==> src/rtl/sia_txq.sv <==
// SIA transmit queue: FIFO of software-built frames serialised LSB-first on TXD with optional bit clock on TXC.
// First bit appears one edge after the word reaches an idle engine; pushes while full are dropped.
module sia_txq #(
  parameter int SHIFT_REG_WIDTH = 16,
  parameter int BAUD_RATE_WIDTH = 32,
  parameter int BITS_WIDTH      = 5,
  parameter int DEPTH_BITS      = 4
) (
  input  logic                       clk_i,
  input  logic                       reset_i,
  input  logic [BITS_WIDTH-1:0]      bits_i,
  input  logic [BAUD_RATE_WIDTH-1:0] baud_i,
  input  logic                       txcpol_i,
  input  logic                       txq_we_i,
  input  logic [SHIFT_REG_WIDTH-1:0] txq_dat_i,
  output logic                       txq_full_o,
  output logic                       txq_empty_o,
  output logic                       idle_o,
  output logic                       txd_o,
  output logic                       txc_o
);
  localparam int SRW = SHIFT_REG_WIDTH - 1;
  localparam int BRW = BAUD_RATE_WIDTH - 1;
  localparam int BW  = BITS_WIDTH - 1;
  localparam logic [DEPTH_BITS:0] DEPTH_C = (DEPTH_BITS+1)'(2**DEPTH_BITS);
  localparam logic [DEPTH_BITS:0] CNT_ONE = (DEPTH_BITS+1)'(1);

  typedef enum logic {IDLE, SEND} state_t;

  logic [SRW:0]            mem [2**DEPTH_BITS];
  logic [DEPTH_BITS-1:0]   wr_ptr, rd_ptr;
  logic [DEPTH_BITS:0]     count, count_nxt;
  logic                    push, pop;

  state_t                  state;
  logic [SRW:0]            shreg;
  logic [BW:0]             bits_l, bit_cnt;
  logic [BRW:0]            baud_l, baud_cnt;
  logic                    txd, idle;
  logic                    bit_end, word_end;

  assign push     = txq_we_i && !txq_full_o;
  assign bit_end  = (baud_cnt == baud_l);
  assign word_end = bit_end && (bit_cnt == bits_l - BITS_WIDTH'(1));
  // A new word is taken whenever the engine is free or finishing its last bit.
  assign pop      = !txq_empty_o && ((state == IDLE) || word_end);

  always_comb begin
    count_nxt = count;
    case ({push, pop})
      2'b10:   count_nxt = count + CNT_ONE;
      2'b01:   count_nxt = count - CNT_ONE;
      default: count_nxt = count;
    endcase
  end

  always_ff @(posedge clk_i) begin
    if (push) mem[wr_ptr] <= txq_dat_i;
  end

  always_ff @(posedge clk_i or posedge reset_i) begin
    if (reset_i) begin
      wr_ptr      <= '0;
      rd_ptr      <= '0;
      count       <= '0;
      txq_full_o  <= 1'b0;
      txq_empty_o <= 1'b1;
    end else begin
      if (push) wr_ptr <= wr_ptr + DEPTH_BITS'(1);
      if (pop)  rd_ptr <= rd_ptr + DEPTH_BITS'(1);
      count       <= count_nxt;
      txq_full_o  <= (count_nxt == DEPTH_C);
      txq_empty_o <= (count_nxt == '0);
    end
  end

  always_ff @(posedge clk_i or posedge reset_i) begin
    if (reset_i) begin
      state    <= IDLE;
      shreg    <= '0;
      bits_l   <= '0;
      baud_l   <= '0;
      bit_cnt  <= '0;
      baud_cnt <= '0;
      txd      <= 1'b1;
      idle     <= 1'b1;
    end else if (pop) begin
      shreg    <= mem[rd_ptr];
      bits_l   <= bits_i;
      baud_l   <= baud_i;
      bit_cnt  <= '0;
      baud_cnt <= '0;
      // A zero-length word is consumed without ever leaving mark.
      if (bits_i == '0) begin
        state <= IDLE;
        txd   <= 1'b1;
        idle  <= 1'b1;
      end else begin
        state <= SEND;
        txd   <= mem[rd_ptr][0];
        idle  <= 1'b0;
      end
    end else if (state == SEND) begin
      if (word_end) begin
        state    <= IDLE;
        baud_cnt <= '0;
        txd      <= 1'b1;
        idle     <= 1'b1;
      end else if (bit_end) begin
        baud_cnt <= '0;
        bit_cnt  <= bit_cnt + BITS_WIDTH'(1);
        shreg    <= {1'b1, shreg[SRW:1]};
        txd      <= shreg[1];
      end else begin
        baud_cnt <= baud_cnt + BAUD_RATE_WIDTH'(1);
      end
    end
  end

  assign txd_o  = txd;
  assign idle_o = idle;
  assign txc_o  = ((state == SEND) && (baud_cnt > (baud_l >> 1))) ^ txcpol_i;
endmodule

==> config.mk <==
export PLATFORM = asap7
export DESIGN_NAME = sia_txq
export DESIGN_NICKNAME = d
export VERILOG_FILES = /design/src/rtl/sia_txq.sv
export SDC_FILE = /design/constraint.sdc
export NUM_CORES = 1
export LEC_CHECK = 0
export ABC_CLOCK_PERIOD_IN_PS = 1440
export BUFFER_PORTS_ARGS = -buffer_cell BUFx2_ASAP7_75t_R
export CELL_PAD_IN_SITES_DETAIL_PLACEMENT = 0
export CELL_PAD_IN_SITES_GLOBAL_PLACEMENT = 2
export CORE_MARGIN = 1.2
export CORE_UTILIZATION = 46
export CORNER = TC
export DETAILED_ROUTE_END_ITERATION = 8
export PLACE_DENSITY_LB_ADDON = 0.1
export SYNTH_ARGS = -nofsm -noshare
export SYNTH_HDL_FRONTEND = slang
export SYNTH_SLANG_ARGS = --single-unit
export TNS_END_PERCENT = 30
==> constraint.sdc <==
# times in ps, capacitances in fF
create_clock -name clk_i -period 1440 [get_ports clk_i]
set_clock_uncertainty 10 [all_clocks]
set_input_delay 288 -clock clk_i [delete_from_list [all_inputs] [get_ports clk_i]]
set_output_delay 288 -clock clk_i [all_outputs]
set_load 1 [all_outputs]
==> results_dict.tcl, run 1 <==
set metrics [dict create \
    route.m3.wl_um 2860 \
    core_area_um2 581 \
    cpMostUsedCell "OR5x1" \
    cts_buffers 23 \
    cap_violations 0 \
    fp-row-count 89 \
    fin_ws_ps 691 \
    p_per_area_nw_per_um2 4270 \
    route.detailed.drc 0 \
    drive_gt1_share_pct 26.7 \
    dp_hpwl_um 3610 \
    dr.pass1.iters 4 \
    wl_per_cell_um 2.45 \
    fin_crit_sh_pct 52.0 \
    num_vias 17800 \
    rsz0062_at_grt "false" \
    cts_resized 0 \
    syn_area_um2 271 \
    ctsHoldBuffers 0 \
    path_class "reg -> out" \
    fin_crit_ps 749 \
    leakage_nw 227 \
    n_antenna_cell 0 \
    nets 2179 \
    detail-route-antenna-nets 0 \
    drt_iter0_drc 341 \
    critPathMaxStageDelay_ps 95 \
    postCtsSetupBuffers 0 \
    cp-start-kind "register" \
    slowest_stage "DFFASRHQNx1" \
    vdd_ir_drop_max_mv 1.28 \
    pre_cts_ws_ps 757 \
    io_buffer_count 61 \
    ys.flop_type "DFFHQNx1" \
    die-area_um2 710 \
    status "completed" \
    cp-end-kind "output pin" \
    ys_seq_elements 363 \
    drv_slew 0 \
    dpl_cell_area_um2 275 \
    cp_num_buf_inv 1 \
    gp_congestion 0.561 \
    arrival_ps 451 \
    slew_headroom_pct 21.4 \
    setup_violations 0 \
    required_ps 1142 \
    areaGrowthSynthToFinish_pct 4.88 \
    die_x_um 26.7 \
    synth_seq_area_share_pct 42.6 \
    drt_wl_total_um 5680 \
    grt_pass1_vias 16000 \
    via_per_inst 7.70 \
    cp_top_family "compound AO/OA/AOI/OAI gates" \
    num_io_pins 62 \
    fin_area_um2 284 \
    async_reset_ff_share_pct 29.5 \
    synth_cells 2072 \
    grt_pass1_wl_um 8680 \
    worstMarginPinSlew_ps 252 \
    hold_viol 0 \
    dieHeight_um 26.7 \
    root_buffer "BUFx8" \
    worstPathCellList "AO222x2, OR5x1, OR5x1, AOI21x1, AOI211x1, AO21x1, XNOR2x2, BUFx2" \
    cts_tree "built" \
    m2Wirelength_um 2420 \
    grt_overflow 0 \
    synth_cell_types 39 \
    post_synth.cell_area_avg_um2 0.131 \
    m4_wirelength_um 318 \
    initial_utilization_pct 46.5 \
    hold_path_class "reg -> reg" \
    clock.fmax_mhz 1340 \
    clk_path_buf_depth 3 \
    grt_max_degree 82 \
    path_clk_slew_ps 16 \
    cp_max_fo 9 \
    clk_latency_ps 94 \
    cts.sinks 363 \
    grt.total_usage_pct 9.41 \
    yosys_warnings 1 \
    h-tree-depth 1 \
    setup_tns_ps 0 \
]
-- cells in the final DEF, fill, tap and decap left out, drive strengths merged --
master / n
AND2: 33
AND3: 88
AND4: 21
AND5: 3
AO21: 269
AO22: 6
AO221: 7
AO222: 2
AO32: 5
AOI21: 8
AOI211: 4
AOI22: 3
BUF: 115
CKINVDC: 1
DFFASRHQN: 107
DFFHQN: 256
FA: 1
INV: 190
MAJ: 1
NAND2: 230
NAND3: 3
NOR2: 141
OA21: 151
OA211: 127
OA22: 3
OA33: 1
OAI21: 37
OAI22: 4
OR2: 49
OR3: 65
OR4: 12
OR5: 8
TIEHI: 107
XNOR2: 56
XOR2: 22
-- logic make-up (layout without fill, tap and decap cells) --
group | Yosys count | in the layout | synth area share (%)
AO/OA/AOI/OAI | 627 | 627 | 23.7
XOR/XNOR | 78 | 78 | 4.62
adder cells (fa/ha/maj) | 2 | 2 | 0.124
buffers and inverters | 348 | 306 | 7.48
flip-flops | 363 | 363 | 42.6
other | 1 | 107 | 0.0162
AND/OR/NAND/NOR | 653 | 653 | 21.5
-- metal layers --
metal,vias up,share of wire (%),GRT usage (%)
M7,-,0,0
M6,0,0,0
M5,0,1.4,1.18
M4,78,5.6,1.25
M3,639,50,20.4
M2,10200,43,22.6
M1,6932,-,-
-- metrics by stage --
| step | cells | total power, mW | utilization (%) | hold slack [ps] |
|---|---|---|---|---|
| 2_1_floorplan | 2178 | 0.950 | - | 53.0 |
| 3_3_place_gp | 2274 | 0.984 | 47.2 | 54.2 |
| 3_5_place_dp | 2274 | 0.987 | 47.2 | 54.0 |
| 4_1_cts | 2314 | 1.22 | 48.8 | 54.6 |
| 5_1_grt | 2314 | 1.25 | 48.8 | 56.3 |
| 6_report | 2314 | 1.21 | 48.8 | 54.2 |
-- layout make-up --
| type | instances | area, µm² |
|---|---|---|
| clock inverter | 8 | 0.875 |
| tap | 178 | 5.19 |
| fill | 3035 | 298 |
| sequential | 363 | 115 |
| timing repair buffer | 83 | 6.37 |
| tie | 107 | 4.68 |
| multi-input combinational | 1360 | 135 |
| clock buffer | 32 | 8.31 |
| inverter | 183 | 8.05 |
-- tightest hold or removal path: stages, from the launching register on --
cell	delay, ps
DFFHQNx1	53
NAND2x1	10
OA21x2	16
-- where the power goes --
group	leakage [nW]	switching, mW	total, mW	internal (mW)
registers	76.9	0.0888	0.584	0.495
clock network	13.6	0.110	0.233	0.123
logic	136	0.168	0.396	0.227
-- sequential cells by signal (all words and copies together) (netlist names) --
name	count
baud_l	32
idle_o	1
rd_ptr	4
txd_o	1
bits_l	5
wr_ptr	4
txq_full_o	1
shreg	15
baud_cnt	32
state	1
count	5
txq_empty_o	1
mem	256
bit_cnt	5
-- synth_stat cells (56+ instances only) --
library cell	instances	area, µm²
AND3x1	88	7.70
AO21x1	269	23.5
BUFx2	161	11.7
DFFASRHQNx1	107	40.6
DFFHQNx1	256	74.6
INVx1	183	8.00
NAND2x1	230	20.1
NOR2x1	141	12.3
OA211x2	127	14.8
OA21x2	151	15.4
OR3x1	64	5.60
XNOR2x2	56	8.98
-- final timing paths --
kind | startpoint | end | slack [ps] | cells after the start
setup / recovery | baud_cnt[16]$_DFFE_PP0P_ | txc_o | 691 | 8
hold / removal | mem[6][9]$_DFFE_PP_ | mem[6][9]$_DFFE_PP_ | 54 | 2
setup reg to reg | baud_cnt[12]$_DFFE_PP0P_ | txq_full_o$_DFF_PP0_ | 907 | 12
hold reg to reg | mem[6][9]$_DFFE_PP_ | mem[6][9]$_DFFE_PP_ | 54 | 2
max in group asynchronous | reset_i | txd_o$_DFFE_PP1P_ | 999 | 3
min in group asynchronous | reset_i | bits_l[4]$_DFFE_PP0P_ | 217 | 2
(Power assumes the default switching activity.)
==> inputs of run 2 (changes only) <==
--- a/config.mk
+++ b/config.mk
@@ -5,12 +5,13 @@
 export SDC_FILE = /design/constraint.sdc
 export NUM_CORES = 1
 export LEC_CHECK = 0
-export ABC_CLOCK_PERIOD_IN_PS = 1440
+export ABC_AREA = 1
+export ABC_CLOCK_PERIOD_IN_PS = 700
 export BUFFER_PORTS_ARGS = -buffer_cell BUFx2_ASAP7_75t_R
 export CELL_PAD_IN_SITES_DETAIL_PLACEMENT = 0
 export CELL_PAD_IN_SITES_GLOBAL_PLACEMENT = 2
 export CORE_MARGIN = 1.2
-export CORE_UTILIZATION = 46
+export CORE_UTILIZATION = 42
 export CORNER = TC
 export DETAILED_ROUTE_END_ITERATION = 8
 export PLACE_DENSITY_LB_ADDON = 0.1
==> constraint.sdc (replaced) <==
# times in ps, capacitances in fF
create_clock -name clk_i -period 700 [get_ports clk_i]
set_clock_uncertainty 10 [all_clocks]
set_input_delay 140 -clock clk_i [delete_from_list [all_inputs] [get_ports clk_i]]
set_output_delay 140 -clock clk_i [all_outputs]
set_load 1 [all_outputs]
==> run 2 against run 1 <==
First-iteration DRC count rose by 28%; highest routed layer unchanged; critical endpoint unchanged; via count fell by 3.7%; largest power group unchanged; clock power increased by 100%; wire length up 4.3%; sequential cell count unchanged; synthesized cell count is 2.8% lower; die area grew 7.4%.
==> results_dict.tcl, run 2 <==
set metrics [dict create \
    status "completed" \
    yosys.area_share.adder_pct 0.273 \
    p_per_area_nw_per_um2 11000 \
    netlist.area_leader.share_pct 27.9 \
    via_per_inst 7.31 \
    setup_tns_ps 0 \
    yosys.cell_count.top_type "AO21x1" \
    nets 2158 \
    areaGrowthSynthToFinish_pct 6.55 \
    p_int_mw 2.02 \
    swShare_pct 35.3 \
    num_io_pins 62 \
    clk_latency_ps 99 \
    fin_crit_sh_pct 82.6 \
    r2r-end "shreg[14]$_DFFE_PP0P_" \
    cp-end-kind "output pin" \
    grt_pass1_wl_um 8900 \
    root_buffer "BUFx8" \
    ys.flop_type "DFFHQNx1" \
    slowest_stage "DFFASRHQNx1" \
    grt_max_degree 103 \
    ys_seq_elements 363 \
    cts_tree "built" \
    dp.cells 2306 \
    io_buffer_count 61 \
    die-area_um2 763 \
    hp-start "shreg[15]$_DFFE_PP0P_" \
    top_register "mem" \
    setup_violations 0 \
    path_class "reg -> out" \
    vdd_ir_drop_max_mv 2.80 \
    cap_violations 0 \
    cp_max_fo 3 \
    drt_iter0_drc 436 \
    syn_area_um2 267 \
    initial_utilization_pct 42.7 \
    cts.sinks 363 \
    postCtsSetupBuffers 0 \
    detail-route-antenna-nets 0 \
    synth_seq_area_share_pct 43.1 \
    cpMostUsedCell "INVx1" \
    startpoint "baud_cnt[30]$_DFFE_PP0P_" \
    num_vias 17200 \
    p_seq_share_pct 43.9 \
    route.m3.wl_um 2970 \
    largest_reg_flops 256 \
    p_switching_mw 1.10 \
    drv_slew 0 \
    n_antenna_cell 0 \
    gp_congestion 0.547 \
    cp-start-kind "register" \
    h-tree-depth 1 \
    hold_path_class "reg -> reg" \
    ff2ff_path_depth 12 \
    cts_resized 0 \
    timing.rr.start "baud_cnt[23]$_DFFE_PP0P_" \
    synth_cells 2015 \
    hold_path_depth 1 \
    clkPwrFrac_pct 15.3 \
    fin_cells 2347 \
    clk_path_buf_depth 3 \
    crit_end "txc_o" \
    grt_pass1_vias 15400 \
    required_ps 550 \
    synth-simple-area-share_pct 19.5 \
    dp_hpwl_um 3750 \
    die_x_um 27.6 \
    hold_viol 0 \
    power.total_mw 3.13 \
    synth_comb_area_leader "compound AO/OA/AOI/OAI gates" \
    ys_top_cells_by_area "DFFHQNx1 (28%), DFFASRHQNx1 (15%), AO21x1 (14%)" \
    yosys_warnings 1 \
    slew_headroom_pct 39.8 \
    wl_per_cell_um 2.52 \
    post_synth.cell_area_avg_um2 0.133 \
    dr.pass1.iters 4 \
    drt_wl_total_um 5920 \
    mostFrequentLayoutCell "AO21x1" \
    worstPathCellList "INVx1, AO21x1, INVx1, OAI21x1, OR4x1, NOR3x1, INVx1, NOR3x1, AO21x1, AOI21x1, XOR2x2, BUFx2" \
    fillers 3176 \
    grt.total_usage_pct 9.14 \
    r2r_slack_ps 204 \
    reg.largest.list "mem: 256 flops, baud_cnt: 32 flops, baud_l: 32 flops" \
    synthTopCellsByCount "AO21x1 (425), NOR2x1 (354), DFFHQNx1 (256), INVx1 (199), BUFx2 (127)" \
    critPathMaxStageDelay_ps 73 \
    leakage_nw 207 \
    worstMarginPinSlew_ps 193 \
    async_reset_ff_share_pct 29.5 \
    drive_gt1_share_pct 15.9 \
    dieHeight_um 27.6 \
    fp-row-count 92 \
    synth_compound_area_share_pct 26.4 \
    synth-xor-area-share_pct 3.41 \
    rsz0062_at_grt "false" \
    cts_buffers 23 \
    ctsHoldBuffers 0 \
    mostFrequentLayoutCells "AO21x1 (425), NOR2x1 (354), DFFHQNx1 (256)" \
    yosysTopAreaCell "DFFHQNx1" \
    power_frac_comb_pct 40.8 \
    core_area_um2 625 \
    m2Wirelength_um 2510 \
    path_clk_slew_ps 17 \
    hold_slack_ps 50.6 \
    clock.fmax_mhz 1730 \
    synth_cell_types 49 \
    fin_crit_ps 578 \
    fin_util_pct 45.5 \
    arrival_ps 428 \
    route.detailed.drc 0 \
    grt_overflow 0 \
    m4_wirelength_um 317 \
]
run 2: changes by cell type after synthesis, moves of 62 or more:
cell / previous run / this run
NAND2x1: 230 / 68
OA21x2: 151 / 73
NOR2x1: 141 / 354
OA211x2: 127 / 13
AO21x1: 269 / 425
AOI21x1: 8 / 70
run 2: per-layer routing:
layer	vias to the layer above	part of all wire, %	GRT usage (%)
M1	6723	-	-
M2	9799	42	22.1
M3	572	50	19.4
M4	70	5.4	1.40
M5	0	2.0	1.28
M6	0	0	0
M7	-	0	0
run 2: how the worst min path moves through the flow:
stage | slack [ps] | to
global placement | 52 | shreg[15]$_DFFE_PP0P_
CTS | 47 | baud_l[23]$_DFFE_PP0P_
finish | 51 | shreg[15]$_DFFE_PP0P_
detailed placement | 52 | shreg[15]$_DFFE_PP0P_
global route | 46 | baud_l[22]$_DFFE_PP0P_
floorplan | 46 | txd_o$_DFFE_PP1P_
run 2: power by group through the flow:
stage	clock (mW)	sequential, mW	combinational [mW]
4_1_cts	0.485	1.38	1.28
6_report	0.477	1.37	1.28
5_1_grt	0.503	1.39	1.35
2_1_floorplan	0	1.36	1.18
3_3_place_gp	0	1.39	1.27
3_5_place_dp	0	1.39	1.27
run 2: critical path: cells and delay by family (launching register included):
kind / cells / cell delay, ps
AO/OA/AOI/OAI: 4 / 77
AND/OR/NAND/NOR: 3 / 76
buffers and inverters: 4 / 73
flip-flops: 1 / 73
XOR/XNOR: 1 / 33
run 2: metrics by stage:
step                      instance area [µm²]  worst slack (ps)
after CTS                                 285               114
after detailed placement                  275               203
after global placement                    275               207
after global routing                      285               100
after floorplan                           272               139
final                                     285               122
run 2: kinds of logic (layout without fill, tap and decap cells):
family          count (synthesis)  after routing
compound gates                693            693
buf+inv                       340            335
fa+ha+maj                       5              5
flops                         363            363
simple gates                  558            558
xor+xnor                       55             55
other cells                     1            107
run 2: layout make-up:
cell class	count	area (µm²)	share of cell area [%]
Clock buffer	30	7.80	2.74
Clock inverter	11	1.50	0.528
Inverter	205	9.20	3.23
Multi-Input combinational cell	1311	132	46.5
Sequential cell	363	115	40.5
Tap cell	231	6.74	2.37
Tie cell	107	4.68	1.64
Timing Repair Buffer	89	7.19	2.52
==> inputs of run 3 (changes only) <==
--- a/config.mk
+++ b/config.mk
@@ -6,12 +6,12 @@
 export NUM_CORES = 1
 export LEC_CHECK = 0
 export ABC_AREA = 1
-export ABC_CLOCK_PERIOD_IN_PS = 700
+export ABC_CLOCK_PERIOD_IN_PS = 530
 export BUFFER_PORTS_ARGS = -buffer_cell BUFx2_ASAP7_75t_R
 export CELL_PAD_IN_SITES_DETAIL_PLACEMENT = 0
 export CELL_PAD_IN_SITES_GLOBAL_PLACEMENT = 2
 export CORE_MARGIN = 1.2
-export CORE_UTILIZATION = 42
+export CORE_UTILIZATION = 38
 export CORNER = TC
 export DETAILED_ROUTE_END_ITERATION = 8
 export PLACE_DENSITY_LB_ADDON = 0.1
==> constraint.sdc (replaced) <==
# times in ps, capacitances in fF
create_clock -name clk_i -period 530 [get_ports clk_i]
set_clock_uncertainty 10 [all_clocks]
set_input_delay 106 -clock clk_i [delete_from_list [all_inputs] [get_ports clk_i]]
set_output_delay 106 -clock clk_i [all_outputs]
set_load 1 [all_outputs]
==> run 3 against run 2 <==
Register-to-register slack worse by 170 ps; final area increased by 1.8%; critical path depth down 2; first-iteration DRC count shrank 11%; non-clock buffer count is 33 higher; sequential power rose by 31%; total power increased by 36%; largest cell class unchanged.
==> results_dict.tcl, run 3 (synthesis results as in run 2) <==
set metrics [dict create \
    status "completed" \
    nets 2190 \
    p_int_mw 2.79 \
    drt_iter0_drc 388 \
    use_m2_pct 21.7 \
    vdd_ir_drop_max_mv 5.94 \
    areaGrowthSynthToFinish_pct 8.52 \
    num_vias 17400 \
    route.detailed.drc 0 \
    worstMarginPinSlew_ps 177 \
    cap_violations 0 \
    power_frac_comb_pct 40.3 \
    fin_ws_ps 4.24 \
    grt_pass1_vias 15600 \
    fin_crit_ps 526 \
    num_io_pins 62 \
    cp-end-kind "output pin" \
    grt.total_usage_pct 8.76 \
    cpMostUsedCell "AND3x1" \
    pre_cts_ws_ps 39.4 \
    dieHeight_um 28.9 \
    hold_path_depth 2 \
    dr.pass1.iters 4 \
    path_clk_slew_ps 20 \
    cts_tree "built" \
    rsz0062_at_grt "true" \
    swShare_pct 34.2 \
    core_area_um2 693 \
    mostFrequentLayoutCell "AO21x1" \
    fin_crit_sh_pct 99.2 \
    drive_gt1_share_pct 17.4 \
    leakage_nw 218 \
    busiest_layer "M2" \
    cts.sinks 363 \
    p_switching_mw 1.45 \
    hold_viol 0 \
    cp_num_buf_inv 1 \
    cp_top_family "simple AND/OR/NAND/NOR gates" \
    drv_slew 0 \
    cp_max_fo 4 \
    setup_violations 0 \
    via_per_inst 7.29 \
    wl_per_cell_um 2.60 \
    clk_latency_ps 98 \
    die_x_um 28.9 \
    die-area_um2 836 \
    arrival_ps 410 \
    slew_headroom_pct 44.7 \
    slowest_stage "DFFASRHQNx1" \
    mostFrequentLayoutCells "AO21x1 (425), NOR2x1 (354), DFFHQNx1 (256)" \
    fin_area_um2 290 \
    io_buffer_count 61 \
    worst-path-stages 10 \
    worstPathCellList "NAND2x1, OA21x2, OA211x2, AND3x1, AND3x1, AND2x2, AO21x1, AOI21x1, XOR2x2, BUFx2" \
    grt_overflow 0 \
    dpl_cell_area_um2 278 \
    root_buffer "BUFx8" \
    dp_hpwl_um 3810 \
    grt_max_degree 71 \
    critPathMaxStageDelay_ps 78 \
    drt_wl_total_um 6220 \
    path_class "reg -> out" \
    m4_usage_pct 1.01 \
    reg.largest.list "mem: 256 flops, baud_cnt: 32 flops, baud_l: 32 flops" \
    ff2ff_path_depth 16 \
    largest_reg_flops 256 \
    p_per_area_nw_per_um2 14600 \
    p_seq_share_pct 42.4 \
    use_m3_pct 18.3 \
    detail-route-antenna-nets 0 \
    required_ps 414 \
    top_register "mem" \
    clkPwrFrac_pct 17.3 \
    cp-start-kind "register" \
    cts_buffers 22 \
    clk_path_buf_depth 3 \
    clock.fmax_mhz 1900 \
    n_antenna_cell 0 \
    hold_path_class "in -> reg" \
    initial_utilization_pct 38.6 \
    gp_congestion 0.550 \
    fp-row-count 97 \
    h-tree-depth 1 \
    grt_pass1_wl_um 9210 \
]
[run 3: cell count changes in the layout (fill, tap and decap cells not counted), sizes merged]
cell / change
INV: -5
BUF: +39
CKINVDC: -2
[run 3: area by class of cell]
class                           count  area [µm²]
Sequential cell                   363         115
Clock inverter                      4       0.335
Fill cell                        3520         403
Tie cell                          107        4.68
Inverter                          205        9.29
Clock buffer                       36        10.6
Multi-Input combinational cell   1311         132
Tap cell                          243        7.09
Timing Repair Buffer              122        10.4
[run 3: layer usage]
layer  vias up  wire, µm
M7           -         0
M6           0         0
M5           0       128
M4          78       306
M3         635      3040
M2        9935      2750
M1        6785         -
[run 3: final timing paths]
| check | startpoint | to | slack, ps |
|---|---|---|---|
| worst max-delay path | baud_l[8]$_DFFE_PP0P_ | txc_o | 4 |
| worst min-delay path | baud_i[4] | baud_l[4]$_DFFE_PP0P_ | 20 |
| worst max register to register | baud_cnt[30]$_DFFE_PP0P_ | txq_full_o$_DFF_PP0_ | 30 |
| worst min register to register | txd_o$_DFFE_PP1P_ | txd_o$_DFFE_PP1P_ | 49 |
| max in group asynchronous | reset_i | baud_cnt[27]$_DFFE_PP0P_ | 354 |
| min in group asynchronous | reset_i | bits_l[4]$_DFFE_PP0P_ | 23 |
[run 3: through the flow]
stage / setup TNS (ps) / power (mW) / hold WS (ps) / instances / util (%)
6_report: 0 / 4.25 / 19.7 / 2391 / 41.8
2_1_floorplan: 0 / 3.35 / 45.8 / 2121 / -
5_1_grt: -15.4 / 4.40 / 14.8 / 2391 / 41.8
3_3_place_gp: 0 / 3.53 / 48.6 / 2337 / 40.1
3_5_place_dp: 0 / 3.53 / 48.7 / 2337 / 40.1
4_1_cts: -1.82 / 4.27 / 16.0 / 2391 / 41.8
[run 3: what timing repair did]
| item | in CTS | in global routing |
|---|---|---|
| hold buffers | 0 | 0 |
| setup endpoints to repair | 1 | 1 |
| resized for setup | 5 | 1 |
| setup buffers | 14 | 0 |
| endpoints found under the hold margin | 0 | 0 |
[run 3: power groups by stage]
| stage | registers, mW | logic [mW] | clock network [mW] |
|---|---|---|---|
| finish | 1.80 | 1.71 | 0.734 |
| detailed placement | 1.83 | 1.70 | 0 |
| floorplan | 1.79 | 1.56 | 0 |
| global placement | 1.83 | 1.70 | 0 |
| CTS | 1.80 | 1.72 | 0.745 |
| global route | 1.83 | 1.81 | 0.768 |
